[src/rtl/stopwatch_pkg.sv]
// Shared types and defaults for the stopwatch front end.
package stopwatch_pkg;

    // Per-button debounce FSM state encoding
    typedef enum logic [1:0] {
        RELEASED     = 2'b00,
        PRESS_PEND   = 2'b01,
        PRESSED      = 2'b10,
        RELEASE_PEND = 2'b11
    } btn_state_e;

    // 1 ms tick from the 1 MHz system clock
    localparam int unsigned TICK_DIV_DEFAULT    = 1000;
    localparam int unsigned DEBOUNCE_MS_DEFAULT = 10;
    localparam int unsigned HOLD_MS_DEFAULT     = 1000;
    localparam int unsigned N_BTN_DEFAULT       = 3;

endpackage

[src/rtl/debounce_channel.sv]
// One button channel: 2-FF synchroniser, debounce FSM, hold counter.
// Ports:
//   clk, rst_n     clock, async active-low reset
//   tick           shared ms tick from the prescaler
//   btn_raw        raw asynchronous button pin
//   btn_level      debounced level
//   press_pulse    1-cycle pulse on accepted press
//   release_pulse  1-cycle pulse on accepted release
//   hold_pulse     1-cycle pulse once per press after HOLD_MS ticks
module debounce_channel
    import stopwatch_pkg::*;
#(
    parameter int unsigned DEBOUNCE_MS = DEBOUNCE_MS_DEFAULT,
    parameter int unsigned HOLD_MS     = HOLD_MS_DEFAULT
) (
    input  logic clk,
    input  logic rst_n,
    input  logic tick,
    input  logic btn_raw,
    output logic btn_level,
    output logic press_pulse,
    output logic release_pulse,
    output logic hold_pulse
);

    localparam int unsigned DEB_W  = $clog2(DEBOUNCE_MS) + 1;
    localparam int unsigned HOLD_W = $clog2(HOLD_MS) + 1;
    localparam logic [DEB_W-1:0]  DEB_LAST = DEB_W'(DEBOUNCE_MS - 1);
    localparam logic [HOLD_W-1:0] HOLD_MAX = HOLD_W'(HOLD_MS);

    logic              sync1_q, sync1_d, sync2_q, sync2_d;
    btn_state_e        state_q, state_d;
    logic [DEB_W-1:0]  deb_cnt_q, deb_cnt_d;
    logic [HOLD_W-1:0] hold_cnt_q, hold_cnt_d;
    logic              hold_fired_q, hold_fired_d;
    logic              level_q, level_d;
    logic              press_q, press_d;
    logic              release_q, release_d;
    logic              hold_q, hold_d;
    logic              s;

    assign s = sync2_q;

    // State and output registers
    always_ff @(posedge clk or negedge rst_n) begin
        if (!rst_n) begin
            sync1_q      <= 1'b0;
            sync2_q      <= 1'b0;
            state_q      <= RELEASED;
            deb_cnt_q    <= '0;
            hold_cnt_q   <= '0;
            hold_fired_q <= 1'b0;
            level_q      <= 1'b0;
            press_q      <= 1'b0;
            release_q    <= 1'b0;
            hold_q       <= 1'b0;
        end else begin
            sync1_q      <= sync1_d;
            sync2_q      <= sync2_d;
            state_q      <= state_d;
            deb_cnt_q    <= deb_cnt_d;
            hold_cnt_q   <= hold_cnt_d;
            hold_fired_q <= hold_fired_d;
            level_q      <= level_d;
            press_q      <= press_d;
            release_q    <= release_d;
            hold_q       <= hold_d;
        end
    end

    // Next-state and registered-output logic
    always_comb begin
        sync1_d      = btn_raw;
        sync2_d      = sync1_q;
        state_d      = state_q;
        deb_cnt_d    = deb_cnt_q;
        hold_cnt_d   = hold_cnt_q;
        hold_fired_d = hold_fired_q;
        press_d      = 1'b0;
        release_d    = 1'b0;
        hold_d       = 1'b0;

        case (state_q)
            RELEASED: begin
                if (s) begin
                    state_d   = PRESS_PEND;
                    deb_cnt_d = '0;
                end
            end
            PRESS_PEND: begin
                if (!s) begin
                    state_d = RELEASED;
                end else if (tick) begin
                    if (deb_cnt_q == DEB_LAST) begin
                        state_d      = PRESSED;
                        hold_cnt_d   = '0;
                        hold_fired_d = 1'b0;
                        press_d      = 1'b1;
                    end else begin
                        deb_cnt_d = deb_cnt_q + DEB_W'(1);
                    end
                end
            end
            PRESSED: begin
                if (!s) begin
                    state_d   = RELEASE_PEND;
                    deb_cnt_d = '0;
                end else if (tick && (hold_cnt_q < HOLD_MAX)) begin
                    hold_cnt_d = hold_cnt_q + HOLD_W'(1);
                end
            end
            RELEASE_PEND: begin
                // A bounce back high resumes the press with its hold progress intact
                if (s) begin
                    state_d = PRESSED;
                end else if (tick) begin
                    if (deb_cnt_q == DEB_LAST) begin
                        state_d   = RELEASED;
                        release_d = 1'b1;
                    end else begin
                        deb_cnt_d = deb_cnt_q + DEB_W'(1);
                    end
                end
            end
            default: state_d = RELEASED;
        endcase

        // Hold fires once, the cycle after the saturating counter reaches its limit
        hold_d = !hold_fired_q && (hold_cnt_q == HOLD_MAX) && !release_d &&
                 ((state_q == PRESSED) || (state_q == RELEASE_PEND));
        if (hold_d) begin
            hold_fired_d = 1'b1;
        end

        level_d = (state_d == PRESSED) || (state_d == RELEASE_PEND);
    end

    assign btn_level     = level_q;
    assign press_pulse   = press_q;
    assign release_pulse = release_q;
    assign hold_pulse    = hold_q;

endmodule

[src/rtl/button_conditioner.sv]
// Stopwatch push-button front end: shared ms prescaler plus N_BTN
// independent synchronise/debounce channels.
// Ports:
//   clk, rst_n     clock, async active-low reset
//   btn_raw        raw asynchronous button pins, active high
//   btn_level      debounced button levels
//   press_pulse    1-cycle pulse per accepted press
//   release_pulse  1-cycle pulse per accepted release
//   hold_pulse     1-cycle pulse once per press after HOLD_MS ticks
//   tick           1-cycle ms tick for neighbouring blocks
module button_conditioner
    import stopwatch_pkg::*;
#(
    parameter int unsigned N_BTN       = N_BTN_DEFAULT,
    parameter int unsigned TICK_DIV    = TICK_DIV_DEFAULT,
    parameter int unsigned DEBOUNCE_MS = DEBOUNCE_MS_DEFAULT,
    parameter int unsigned HOLD_MS     = HOLD_MS_DEFAULT
) (
    input  logic             clk,
    input  logic             rst_n,
    input  logic [N_BTN-1:0] btn_raw,
    output logic [N_BTN-1:0] btn_level,
    output logic [N_BTN-1:0] press_pulse,
    output logic [N_BTN-1:0] release_pulse,
    output logic [N_BTN-1:0] hold_pulse,
    output logic             tick
);

    localparam int unsigned PRE_W = (TICK_DIV > 1) ? $clog2(TICK_DIV) : 1;
    localparam logic [PRE_W-1:0] PRE_LAST = PRE_W'(TICK_DIV - 1);

    logic [PRE_W-1:0] pre_cnt_q, pre_cnt_d;
    logic             tick_q, tick_d;

    // Free-running prescaler; tick is high while the count sits at its last value
    always_ff @(posedge clk or negedge rst_n) begin
        if (!rst_n) begin
            pre_cnt_q <= '0;
            tick_q    <= 1'b0;
        end else begin
            pre_cnt_q <= pre_cnt_d;
            tick_q    <= tick_d;
        end
    end

    always_comb begin
        pre_cnt_d = (pre_cnt_q == PRE_LAST) ? '0 : pre_cnt_q + PRE_W'(1);
        tick_d    = (pre_cnt_d == PRE_LAST);
    end

    assign tick = tick_q;

    // One debounce channel per button
    for (genvar i = 0; i < N_BTN; i++) begin : g_ch
        debounce_channel #(
            .DEBOUNCE_MS (DEBOUNCE_MS),
            .HOLD_MS     (HOLD_MS)
        ) u_ch (
            .clk           (clk),
            .rst_n         (rst_n),
            .tick          (tick_q),
            .btn_raw       (btn_raw[i]),
            .btn_level     (btn_level[i]),
            .press_pulse   (press_pulse[i]),
            .release_pulse (release_pulse[i]),
            .hold_pulse    (hold_pulse[i])
        );
    end

endmodule
[config.mk]
export PLATFORM = ihp-sg13g2
export DESIGN_NAME = button_conditioner
export DESIGN_NICKNAME = d
export VERILOG_FILES = /design/src/rtl/stopwatch_pkg.sv /design/src/rtl/debounce_channel.sv /design/src/rtl/button_conditioner.sv
export SDC_FILE = /design/constraint.sdc
export NUM_CORES = 1
export LEC_CHECK = 0
export ABC_AREA = 0
export BUFFER_PORTS_ARGS = -buffer_cell sg13g2_buf_2
export CELL_PAD_IN_SITES_DETAIL_PLACEMENT = 0
export CELL_PAD_IN_SITES_GLOBAL_PLACEMENT = 1
export CORE_ASPECT_RATIO = 0.5
export CORE_MARGIN = 22
export CORE_UTILIZATION = 46
export DETAILED_ROUTE_END_ITERATION = 6
export GPL_ROUTABILITY_DRIVEN = 0
export PLACE_DENSITY_LB_ADDON = 0.15
export RECOVER_POWER = 50
export SLEW_MARGIN = 40
export SYNTH_ARGS = -nofsm -noshare
export SYNTH_HDL_FRONTEND = slang
export SYNTH_SLANG_ARGS = --single-unit
[constraint.sdc]
create_clock -name clk -period 1.4 [get_ports clk]
set_input_delay 0 -clock clk [delete_from_list [all_inputs] [get_ports clk]]
set_output_delay 0 -clock clk [all_outputs]
set_load 0.02 [all_outputs]
Word level (Yosys, flattened, before mapping):

Index checks and enable logic that the tools add are counted.

* logic and storage cells: 240
* input bits: 5
* output and inout port bits: 13
* register bits: 86

* multiplexer cells: 100
* reduce and logical (&&, ||, !) cells: 51
* order comparisons: 3
* equality and inequality tests: 47
* add/sub/neg operators: 7

Operators by type and width (number)
* $mux W11: 15
* $mux W5: 18
* $pmux W11 S2: 3
* $pmux W5 S4: 3
* $mux W2: 24
* $add A11 B1 Y11 const B: 3
* $eq A11 B10 Y1 const B: 3
* $lt A11 B10 Y1 const B: 3
* $mux W1: 33
* $ne A2 B1 Y1 const B: 15
* $reduce_bool A2 Y1: 15
* $eq A2 B2 Y1 const B: 12
* $pmux W2 S4: 3
* $reduce_and A4 Y1: 6
* $eq A10 B10 Y1 const B: 2
* $ne A2 B2 Y1 const B: 9
* $reduce_and A6 Y1: 3
* $add A5 B1 Y5 const B: 3
* $eq A5 B4 Y1 const B: 3
* $logic_and A1 B1 Y1: 12
* $add A10 B1 Y10 const B: 1
* $mux W10: 1
* $eq A2 B1 Y1 const B: 3
* $logic_not A1 Y1: 6
* other kinds (2): 9

Logic depth before layout (Yosys ltp):

Gate-level depths: netlist of run 1.

* depth after elaboration: 10
* mapped depth: 8
* mapped depth without buffers: 5

Modules after synthesis:

A second synthesis of run 1 with hierarchy kept.

* cell total of the unflattened synthesis: 450
* area total of the unflattened synthesis: 7732.7 µm²

Modules (own cells, without submodules)
* debounce_channel (g_ch[2].u_ch): area an instance 2304.0 µm², instances 1, cells each 140, sequential area each 1175.7 µm²
* debounce_channel (g_ch[0].u_ch): area an instance 2284.3 µm², instances 1, cells each 129, sequential area each 1175.7 µm²
* debounce_channel (g_ch[1].u_ch): area an instance 2122.8 µm², instances 1, cells each 121, sequential area each 1175.7 µm²
* button_conditioner: area an instance 1021.5 µm², instances 1, cells each 60, sequential area each 538.9 µm²

Worst setup path after synthesis of run 1:

Ideal clock, no wire load.

* kind: register -> register
* start point: register tick_q (netlist: tick)
* end point: register g_ch[2].u_ch.hold_cnt_q[5]
* clock period less this slack: 1.312 ns
* data required time: 1.282 ns
* stages on the path, launching flop included: 9
* data arrival time: 1.194 ns
* slack: 0.088 ns
* path buffers: 3
* setup time: 0.118 ns
* cell sequence: dfrbpq_1 > buf_8 > and3_1 > nand4_1 > buf_4 > a22oi_1 > buf_8 > nand3_1 > mux2_1

* longest elaborated chain between the ends: 3

RTL lines
* from (decl): line button_conditioner.sv:33 `logic tick_q, tick_d;`
* from (signal assigned): line button_conditioner.sv:42 `tick_q <= tick_d;`
* $logic_and A1 B1 Y1: line debounce_channel.sv:108 `end else if (tick && (hold_cnt_q < HOLD_MAX)) begin`
* $ne A2 B1 Y1 (no line)
* $reduce_and A6 Y1 (no line) (*)
* to (signal assigned): line debounce_channel.sv:62 `hold_cnt_q <= hold_cnt_d;`
* to (decl): line debounce_channel.sv:34 `logic [HOLD_W-1:0] hold_cnt_q, hold_cnt_d;`

Mark *: on every way between the ends. The rest lies on a longest branch, timed or not.
A chain may end at the register's enable or synchronous reset.

Worst setup path in the final report of run 1:

* start point: register tick_q (netlist: tick)
* end point: register g_ch[0].u_ch.hold_cnt_q[2]

* longest elaborated chain between the ends: 3

RTL lines (line)
* $logic_and A1 B1 Y1: debounce_channel.sv:108
* $ne A2 B1 Y1 (no line)
* $reduce_and A6 Y1 (no line) (*)
* to (signal assigned): debounce_channel.sv:62
* to (decl): debounce_channel.sv:34

Marked as above.

==> results of run 1 <==
==> final timing paths <==
| path | end | slack, ps | cells after the start |
|---|---|---|---|
| max | g_ch[0].u_ch.hold_cnt_q[2]$_DFFE_PN0P_ | 140 | 6 |
| min | g_ch[2].u_ch.sync1_q$_DFF_PN0_ | 170 | 2 |
| max reg2reg | g_ch[0].u_ch.hold_cnt_q[2]$_DFFE_PN0P_ | 140 | 6 |
| min reg2reg | g_ch[0].u_ch.s$_DFF_PN0_ | 190 | 0 |
| max in group asynchronous | g_ch[1].u_ch.hold_cnt_q[7]$_DFFE_PN0P_ | 490 | 4 |
| min in group asynchronous | g_ch[2].u_ch.hold_fired_q$_DFFE_PN0P_ | 360 | 2 |
==> state kept, by name, summed over array words and instances, names as in the netlist <==
signal / flops
g_ch.u_ch.btn_level: 3
g_ch.u_ch.deb_cnt_q: 15
g_ch.u_ch.hold_cnt_q: 33
g_ch.u_ch.hold_fired_q: 3
g_ch.u_ch.hold_pulse: 3
g_ch.u_ch.press_pulse: 3
g_ch.u_ch.release_pulse: 3
g_ch.u_ch.s: 3
g_ch.u_ch.state_q: 3
g_ch.u_ch.sync1_q: 3
pre_cnt_q: 10
tick: 1
==> synthesized netlist by cell type, drive strengths merged <==
library cell   n  area (um^2)
a21o          18        228.6
a21oi         17        154.2
a22oi          5        54.24
and2          21        190.5
and3           6        76.20
and4           5        72.58
buf           20        185.1
dfrbpq        83         4066
inv           30        163.3
mux2          11        199.6
nand2         25        181.4
nand2b        10        90.72
nand3         26        235.9
nand3b         1        12.70
nand4         21        228.6
nor2          35        254.0
nor2b         14        127.0
nor3          17        154.2
nor4           8        97.98
o21ai         26        235.9
or2            5        45.36
or3            2        25.40
or4            1        14.52
xnor2          9        130.6
xor2          10        145.2
==> per-layer routing <==
layer / share of wire (%) / vias to the layer above / global-route usage (%)
Metal1: - / 1636 / -
Metal2: 56 / 1444 / 14.04
Metal3: 43 / 57 / 8.484
Metal4: 1.7 / 0 / 0
Metal5: 0 / - / 0
==> through the flow <==
step | power (mW) | area [um^2]
after global placement | 3.302 | 7562
after floorplan | 3.255 | 7370
after global routing | 5.932 | 8439
after detailed placement | 3.304 | 7562
after CTS | 5.834 | 8448
final | 5.793 | 8439
==> timing repair <==
item / 4_1_cts / 5_1_grt
setup buffers: 0 / 2
endpoints found under the setup margin: 0 / 1
hold buffers: 4 / 0
endpoints found under the hold margin: 4 / 0
==> cells by family (layout without fill, tap and decap cells) <==
| kind of cell | after synthesis | count (layout) | synth area share [%] |
|---|---|---|---|
| compound gates | 66 | 66 | 9.131 |
| simple gates | 197 | 197 | 24.52 |
| xor+xnor | 19 | 19 | 3.742 |
| flops | 83 | 83 | 55.17 |
| buf+inv | 50 | 111 | 4.727 |
| mux | 11 | 11 | 2.708 |
==> power by group <==
part,switching [mW],internal (mW)
Clock,0.776,1.74
Sequential,0.00844,3.20
Combinational,0.0480,0.0234
Total,0.832,4.96
==> final cells by class <==
class,count,area share (%)
sequential,83,48.18
multi-input combinational,293,35.02
clock buffer,17,8.880
timing repair buffer,51,5.139
inverter,30,1.935
clock inverter,13,0.8385
==> run_results.csv, run 1 <==
group,metric,value,unit
drt,via_per_inst,6.441,
yosys,syn_inst,426,
critical_path,slowest_stage,"dfrbpq_1",
grt,grt.overflow.total,0,
final_layout,multi_input_area,2956,um^2
final_layout,fill_cells,837,
timing,setup_violations,0,
worst_hold_path,hp-start,"btn_raw[2]",
final_layout,final_common_cell,"dfrbpq_1",
job,cap_viol_max_count,0,
run_status,violations,"fanout limit",
placed_design,pre_cts_ws,109.1,ps
critical_path,cp_num_buf_inv,1,
drt,vias,3137,
yosys,syn-num-nets,431,
drt,wl_metal2,6483,um
worst_hold_path,min_path_type,"input pin to flop",
die,design.die.area,29770,um^2
drt,wire_per_inst,23.88,um
final_layout,layout_common_cells,"dfrbpq_1, inv_1, buf_1",
critical_path,setup.worst_path.class,"flop to flop",
critical_path,critPathMaxStageDelay,230,ps
final_layout,area_growth,14.50,%
clocking,htreeDepth,4,
placed_design,dp_hpwl,8573,um
final_layout,fin_util,54.36,%
final_layout,drive_gt1_share,5.133,%
timing,worst_pin_slew,293.5,ps
timing,relSlewSlack,88.29,%
clocking,cts_buffers,17,
drt,drc,0,
timing,hold_viol,0,
critical_path,crit_family,"simple AND/OR/NAND/NOR gates",
drt,drtPass1Iterations,6,
drt,wl_metal4,193,um
drt,wl_metal3,4955,um
placed_design,dp.cells,451,
critical_path,crit_path_max_fanout,7,
placed_design,io_buffer_count,17,
yosys,synth_area_per_cell,17.30,um^2
final_layout,layout.nets,481,
critical_path,r2r-start,"tick$_DFF_PN0_",
critical_path,crit_required,1570,ps
final_layout,register_area,4066,um^2
critical_path,worstPathCellList,"buf_1 -> and2_1 -> and2_1 -> and3_1 -> nand4_1 -> o21ai_1",
timing,drv_fanout,1,
clocking,path_clk_slew,30,ps
grt,grt_pass1_wl,19050,um
yosys,yosysWarnings,1,
yosys,ys_ff_latch,83,
timing,fin_tns_setup,0,ps
drt,antenna_left,0,
clocking,clock-sinks,83,
yosys,syn-cell-area,7370,um^2
critical_path,worstSetupStartpoint,"tick$_DFF_PN0_",
yosys,seq_area_frac_synth,55.17,%
final_layout,instances_no_fill,487,
critical_path,path_common_cell,"and2_1",
timing,slew_violations,0,
grt,grt_usage,5.472,%
timing,max_freq,793.0,MHz
grt,antenna_found_initial,0,
timing,min_period,1261,ps
timing,layout_setup_ws,138.9,ps
grt,grt_pass1_vias,3138,
drt,wl,11630,um
yosys,synth_cell_type_count,28,
die,taps,0,
critical_path,endpoint_kind,"flop",
power_and_ir_drop,p_leak,491.9,nW
die,rows,23,
timing,finClkSkew,7.583,ps
clocking,cts-root-buf,"buf_8",
clocking,insertion_delay,300,ps
clocking,clock_path_buffers,2,
die,core,15520,um^2
run_status,status,"finished, violations left",
final_layout,num_antenna_cells,0,
power_and_ir_drop,cellPowerDensity,686.5,nW/um^2
die,die_w,223.0,um
power_and_ir_drop,peakVddDrop,5.564,mV
die,die_h,133.5,um
grt,grt_max_degree,17,
timing,fin_crit_sh,90.08,%
clocking,tritoncts,"built",
timing,grt_setup_unrepaired,"no",
die,start_util,47.48,%
critical_path,arrival,1430,ps
timing,hold_ws,165.5,ps
die,ios,18,
critical_path,cp-start-kind,"flop",
clocking,cts_resized,0,
drt,drt-initial-drc-count,131,
Note: power is estimated with default switching activity, not from simulation.
==> run 2: changes to the inputs <==
Settings changed: BUFFER_PORTS_ARGS -buffer_cell sg13g2_buf_2 to -buffer_cell sg13g2_buf_4.
==> run 2 against run 1 <==
Non-clock buffer count rose by 8. Critical endpoint is now g_ch[2].u_ch.hold_cnt_q[3]$_DFFE_PN0P_. Worst hold slack improved by 30 ps. The run still ends with fanout limit unresolved. Fmax fell by 6.1%. Flip-flop and latch count did not move.
==> run_results.csv, run 2 (same netlist as run 1, synthesis figures left out) <==
group,metric,value,unit
run_status,status,"finished, violations left",
run_status,violations,"fanout limit",
grt,grt.overflow.total,0,
final_layout,largestRegisters,"g_ch.u_ch.hold_cnt_q: 33 flops, g_ch.u_ch.deb_cnt_q: 15 flops, pre_cnt_q: 10 flops",
timing,slew_violations,0,
clocking,insertion_delay,300,ps
timing,relSlewSlack,87.72,%
final_layout,instances_no_fill,495,
timing,hold_viol,0,
placed_design,dp.cells,457,
timing,max_freq,744.7,MHz
timing,finClkSkew,6.453,ps
die,rows,23,
critical_path,rrSetupSlack,60,ps
critical_path,cp-start-kind,"flop",
timing,worst_pin_slew,308.0,ps
placed_design,dp_hpwl,8485,um
final_layout,drive_gt1_share,4.444,%
drt,wl_metal4,192,um
critical_path,arrival,1520,ps
critical_path,setup.worst_path.class,"flop to flop",
final_layout,area_growth,15.53,%
critical_path,crit_family,"simple AND/OR/NAND/NOR gates",
drt,drtPass1Iterations,4,
critical_path,endpoint_kind,"flop",
critical_path,r2r_end,"g_ch[2].u_ch.hold_cnt_q[3]$_DFFE_PN0P_",
grt,antenna_found_initial,0,
drt,dr.max_layer_used,"Metal4",
grt,grt_pass1_wl,19290,um
timing,min_period,1343,ps
clocking,htreeDepth,4,
timing,setup_violations,0,
clocking,cts_buffers,17,
grt,grt_pass1_vias,3235,
die,taps,0,
drt,via_per_inst,6.400,
critical_path,crit_required,1580,ps
clocking,cts-root-buf,"buf_8",
clocking,tritoncts,"built",
drt,wire_per_inst,23.58,um
drt,wl_metal2,6514,um
drt,antenna_left,0,
die,core,15520,um^2
die,start_util,47.48,%
drt,wl_metal3,4963,um
final_layout,largest_register_ffs,33,
timing,fin_crit_sh,95.91,%
drt,drc,0,
job,cap_viol_max_count,0,
die,ios,18,
power_and_ir_drop,peakVddDrop,11.23,mV
worst_hold_path,hold_depth,0,
worst_hold_path,min_path_type,"flop to flop",
critical_path,critPathMaxStageDelay,260,ps
critical_path,crit_path_max_fanout,8,
power_and_ir_drop,cellPowerDensity,681.3,nW/um^2
clocking,path_clk_slew,30,ps
final_layout,final_area,8515,um^2
drt,vias,3168,
grt,grt_usage,5.591,%
final_layout,layout.nets,489,
clocking,clock_path_buffers,2,
critical_path,r2r.worst_path.cells,7,
grt,grt_max_degree,17,
final_layout,layout_common_cells,"dfrbpq_1, buf_1, inv_1",
worst_hold_path,hp-start,"g_ch[0].u_ch.sync1_q$_DFF_PN0_",
drt,drt-initial-drc-count,130,
die,design.die.area,29770,um^2
placed_design,io_buffer_count,17,
final_layout,final_common_cell,"dfrbpq_1",
die,die_h,133.5,um
power_and_ir_drop,p_leak,494.7,nW
drt,wl,11670,um
worst_hold_path,hold_end,"g_ch[0].u_ch.s$_DFF_PN0_",
die,die_w,223.0,um
critical_path,r2r-start,"tick$_DFF_PN0_",
critical_path,cp_num_buf_inv,2,
final_layout,top_register,"g_ch.u_ch.hold_cnt_q",
critical_path,worstPathCellList,"and3_1 -> nand4_1 -> a22oi_1 -> buf_2 -> buf_1 -> nand4_1 -> mux2_1",
final_layout,num_antenna_cells,0,
timing,drv_fanout,1,
placed_design,dpl-instance-area,7689,um^2
critical_path,slowest_stage,"dfrbpq_1",
critical_path,path_common_cell,"nand4_1",
clocking,clock-sinks,83,
## run 2: final cells by class
| class | count | area, um^2 |
|---|---|---|
| Clock inverter | 13 | 70.76 |
| Multi-Input combinational cell | 293 | 2956 |
| Inverter | 30 | 163.3 |
| Clock buffer | 17 | 749.3 |
| Fill cell | 811 | 7009 |
| Sequential cell | 83 | 4066 |
| Timing Repair Buffer | 59 | 509.8 |
## run 2: stage by stage
| step | setup TNS, ps | hold slack (ps) | util (%) | total power, mW | worst slack, ps |
|---|---|---|---|---|---|
| floorplan | 0 | 32.23 | - | 3.255 | 88.13 |
| global placement | 0 | 92.18 | 49.53 | 3.306 | 124.8 |
| detailed placement | 0 | 92.20 | 49.53 | 3.308 | 55.75 |
| CTS | 0 | 150.8 | 55.24 | 5.848 | 46.94 |
| global route | -49.29 | 200.8 | 54.85 | 5.947 | -41.76 |
| finish | 0 | 195.9 | 54.85 | 5.802 | 57.26 |
## run 2: power breakdown
group          switching [mW]  total (mW)  internal (mW)
Combinational          0.0486      0.0743         0.0257
Clock                   0.781        2.52           1.74
Sequential            0.00789        3.21           3.20
Total                   0.838        5.80           4.96
## run 2: repair_timing
action	4_1_cts	5_1_grt
endpoints found under the hold margin	5	0
resized for setup	0	0
endpoints found under the setup margin	0	8
setup buffers	0	4
hold buffers	4	0
## run 2: worst max path at each step
stage	from	end	slack, ps	cells after the start
CTS	tick$_DFF_PN0_	g_ch[2].u_ch.hold_cnt_q[7]$_DFFE_PN0P_	50	6
global placement	tick$_DFF_PN0_	g_ch[2].u_ch.hold_cnt_q[7]$_DFFE_PN0P_	120	6
detailed placement	tick$_DFF_PN0_	g_ch[2].u_ch.hold_cnt_q[7]$_DFFE_PN0P_	60	6
global route	tick$_DFF_PN0_	g_ch[2].u_ch.hold_cnt_q[3]$_DFFE_PN0P_	-40	7
floorplan	tick$_DFF_PN0_	g_ch[2].u_ch.hold_cnt_q[5]$_DFFE_PN0P_	90	8
finish	tick$_DFF_PN0_	g_ch[2].u_ch.hold_cnt_q[3]$_DFFE_PN0P_	60	7
## run 2: routing by layer
metal / global-route usage, % / up-vias
Metal2: 14.06 / 1464
Metal3: 8.893 / 46
Metal1: - / 1658
Metal5: 0 / -
Metal4: 0 / 0
==> run 3: changes to the inputs <==
Settings changed: CORE_MARGIN 22 to default.
==> run 3 against run 2 <==
The run still ends with fanout limit unresolved. Flip-flop and latch count unchanged. Clock power about the same. Global-route usage grew 0.58 points. Cell count down 1.4%. Count of clock-buffer cells in the layout unchanged. Sequential power barely moved. Non-clock buffer count fell by 7. Clock skew increased by 2.4 ps. Via count decreased by 1.2%. Utilization decreased by 0.41 points. Register-to-register slack improved by 90 ps. Critical path type unchanged.
==> run_results.csv, run 3 (same netlist as run 1, synthesis figures left out) <==
group,metric,value,unit
power_and_ir_drop,p_leak,493.9,nW
power_and_ir_drop,p_int,4.962,mW
drt,drtPass1Iterations,4,
die,start_util,47.48,%
final_layout,register_area,4066,um^2
die,taps,0,
timing,hold_viol,0,
clocking,clock-sinks,83,
power_and_ir_drop,cellPowerDensity,685.9,nW/um^2
clocking,insertion_delay,300,ps
power_and_ir_drop,p_sw_share,14.39,%
timing,worst_pin_slew,393.3,ps
grt,grt.overflow.total,0,
run_status,status,"finished, violations left",
critical_path,crit_required,1580,ps
timing,min_period,1255,ps
power_and_ir_drop,combPwrFrac,1.3,%
critical_path,cp-start-kind,"flop",
die,die_h,124.5,um
run_status,violations,"fanout limit",
job,cap_viol_max_count,0,
final_layout,final_common_cell,"dfrbpq_1",
timing,slew_violations,0,
die,ios,18,
clocking,clock_path_buffers,2,
drt,wire_per_inst,23.42,um
timing,setup_violations,0,
clocking,path_clk_slew,30,ps
grt,antenna_found_initial,0,
placed_design,dp_hpwl,8497,um
clocking,cts_buffers,17,
power_and_ir_drop,clockPowerShare,43.4,%
die,die_w,214.0,um
drt,vias,3131,
timing,max_freq,796.5,MHz
power_and_ir_drop,peakVddDrop,5.171,mV
final_layout,drive_gt1_share,4.303,%
grt,grt_usage,6.167,%
timing,relSlewSlack,84.31,%
grt,grt_pass1_vias,3213,
final_layout,largestRegisters,"g_ch.u_ch.hold_cnt_q: 33 flops, g_ch.u_ch.deb_cnt_q: 15 flops, pre_cnt_q: 10 flops",
timing,fin_tns_setup,0,ps
grt,grt_max_degree,17,
final_layout,fill_cells,824,
clocking,htreeDepth,4,
final_layout,multi_input_area,2956,um^2
critical_path,setup.worst_path.class,"flop to flop",
power_and_ir_drop,p_sw,0.8340,mW
final_layout,num_antenna_cells,0,
critical_path,crit_path_max_fanout,7,
placed_design,io_buffer_count,17,
grt,grt_pass1_wl,19410,um
placed_design,pre_cts_ws,113.3,ps
final_layout,area_growth,14.67,%
final_layout,layout_common_cells,"dfrbpq_1, inv_1, buf_1",
timing,finClkSkew,8.850,ps
power_and_ir_drop,p_seq_share,55.4,%
critical_path,rrSetupSlack,140,ps
critical_path,arrival,1430,ps
die,rows,23,
timing,fin_crit_sh,89.67,%
critical_path,endpoint_kind,"flop",
drt,drc,0,
drt,antenna_left,0,
worst_hold_path,min_path_type,"flop to flop",
die,core,15520,um^2
clocking,cts_resized,0,
drt,wl,11430,um
timing,drv_fanout,1,
final_layout,layout.nets,482,
die,design.die.area,26650,um^2
clocking,tritoncts,"built",
final_layout,top_register,"g_ch.u_ch.hold_cnt_q",
clocking,cts-root-buf,"buf_8",
final_layout,largest_register_ffs,33,
timing,layout_setup_ws,144.6,ps
timing,grt_setup_unrepaired,"no",
drt,drt-initial-drc-count,117,
drt,via_per_inst,6.416,
==> run 3: per-layer routing <==
| layer | share of wire (%) | up-vias | GRT usage (%) | wire length, um |
|---|---|---|---|---|
| Metal5 | 0 | - | 0 | 0 |
| Metal4 | 1.5 | 0 | 0 | 168 |
| Metal3 | 43 | 61 | 9.443 | 4868 |
| Metal2 | 56 | 1430 | 15.91 | 6393 |
| Metal1 | - | 1640 | - | - |
==> run 3: timing repair <==
action                                  4_1_cts  5_1_grt
setup buffers                                 0        2
endpoints found under the hold margin         5        0
hold buffers                                  4        0
endpoints found under the setup margin        0        8
==> run 3: worst paths after layout <==
| kind | start | to | depth (start not counted) |
|---|---|---|---|
| worst max-delay path | g_ch[2].u_ch.state_q[0]$_DFF_PN0_ | g_ch[2].u_ch.hold_cnt_q[3]$_DFFE_PN0P_ | 6 |
| worst min-delay path | g_ch[0].u_ch.sync1_q$_DFF_PN0_ | g_ch[0].u_ch.s$_DFF_PN0_ | 0 |
| worst max register to register | g_ch[2].u_ch.state_q[0]$_DFF_PN0_ | g_ch[2].u_ch.hold_cnt_q[3]$_DFFE_PN0P_ | 6 |
| worst min register to register | g_ch[0].u_ch.sync1_q$_DFF_PN0_ | g_ch[0].u_ch.s$_DFF_PN0_ | 0 |
| max in group asynchronous | rst_n | pre_cnt_q[1]$_DFF_PN0_ | 4 |
| min in group asynchronous | rst_n | g_ch[0].u_ch.hold_cnt_q[6]$_DFFE_PN0P_ | 2 |
==> run 3: power groups by stage <==
stage	Combinational (mW)	Sequential, mW	Clock, mW
6_report	0.0727	3.21	2.51
3_5_place_dp	0.0687	3.24	0
2_1_floorplan	0.0179	3.24	0
4_1_cts	0.0764	3.21	2.56
3_3_place_gp	0.0666	3.24	0
5_1_grt	0.0814	3.21	2.66
==> run 3: area by class of cell <==
cell class / instances / area share [%]
Clock buffer: 17 / 8.866
Clock inverter: 13 / 0.8373
Sequential cell: 83 / 48.11
Timing Repair Buffer: 52 / 5.281
Multi-Input combinational cell: 293 / 34.97
Inverter: 30 / 1.932
==> run 3: metrics by stage <==
step           instances  total power [mW]  area, um^2  hold WS, ps  utilization (%)
4_1_cts              486             5.843        8529        157.0            54.94
5_1_grt              488             5.951        8451        183.8            54.44
2_1_floorplan        426             3.255        7370        32.23                -
3_5_place_dp         452             3.307        7644        93.19            49.24
3_3_place_gp         452             3.304        7644        92.23            49.24
6_report             488             5.797        8451        190.6            54.44
==> run 3: critical path, stage by stage (launching register included) <==
cell and delay (ps):
dfrbpq_1 240, and3_1 170, nand4_1 140, a22oi_1 160
buf_2 140, nand4_1 140, mux2_1 160
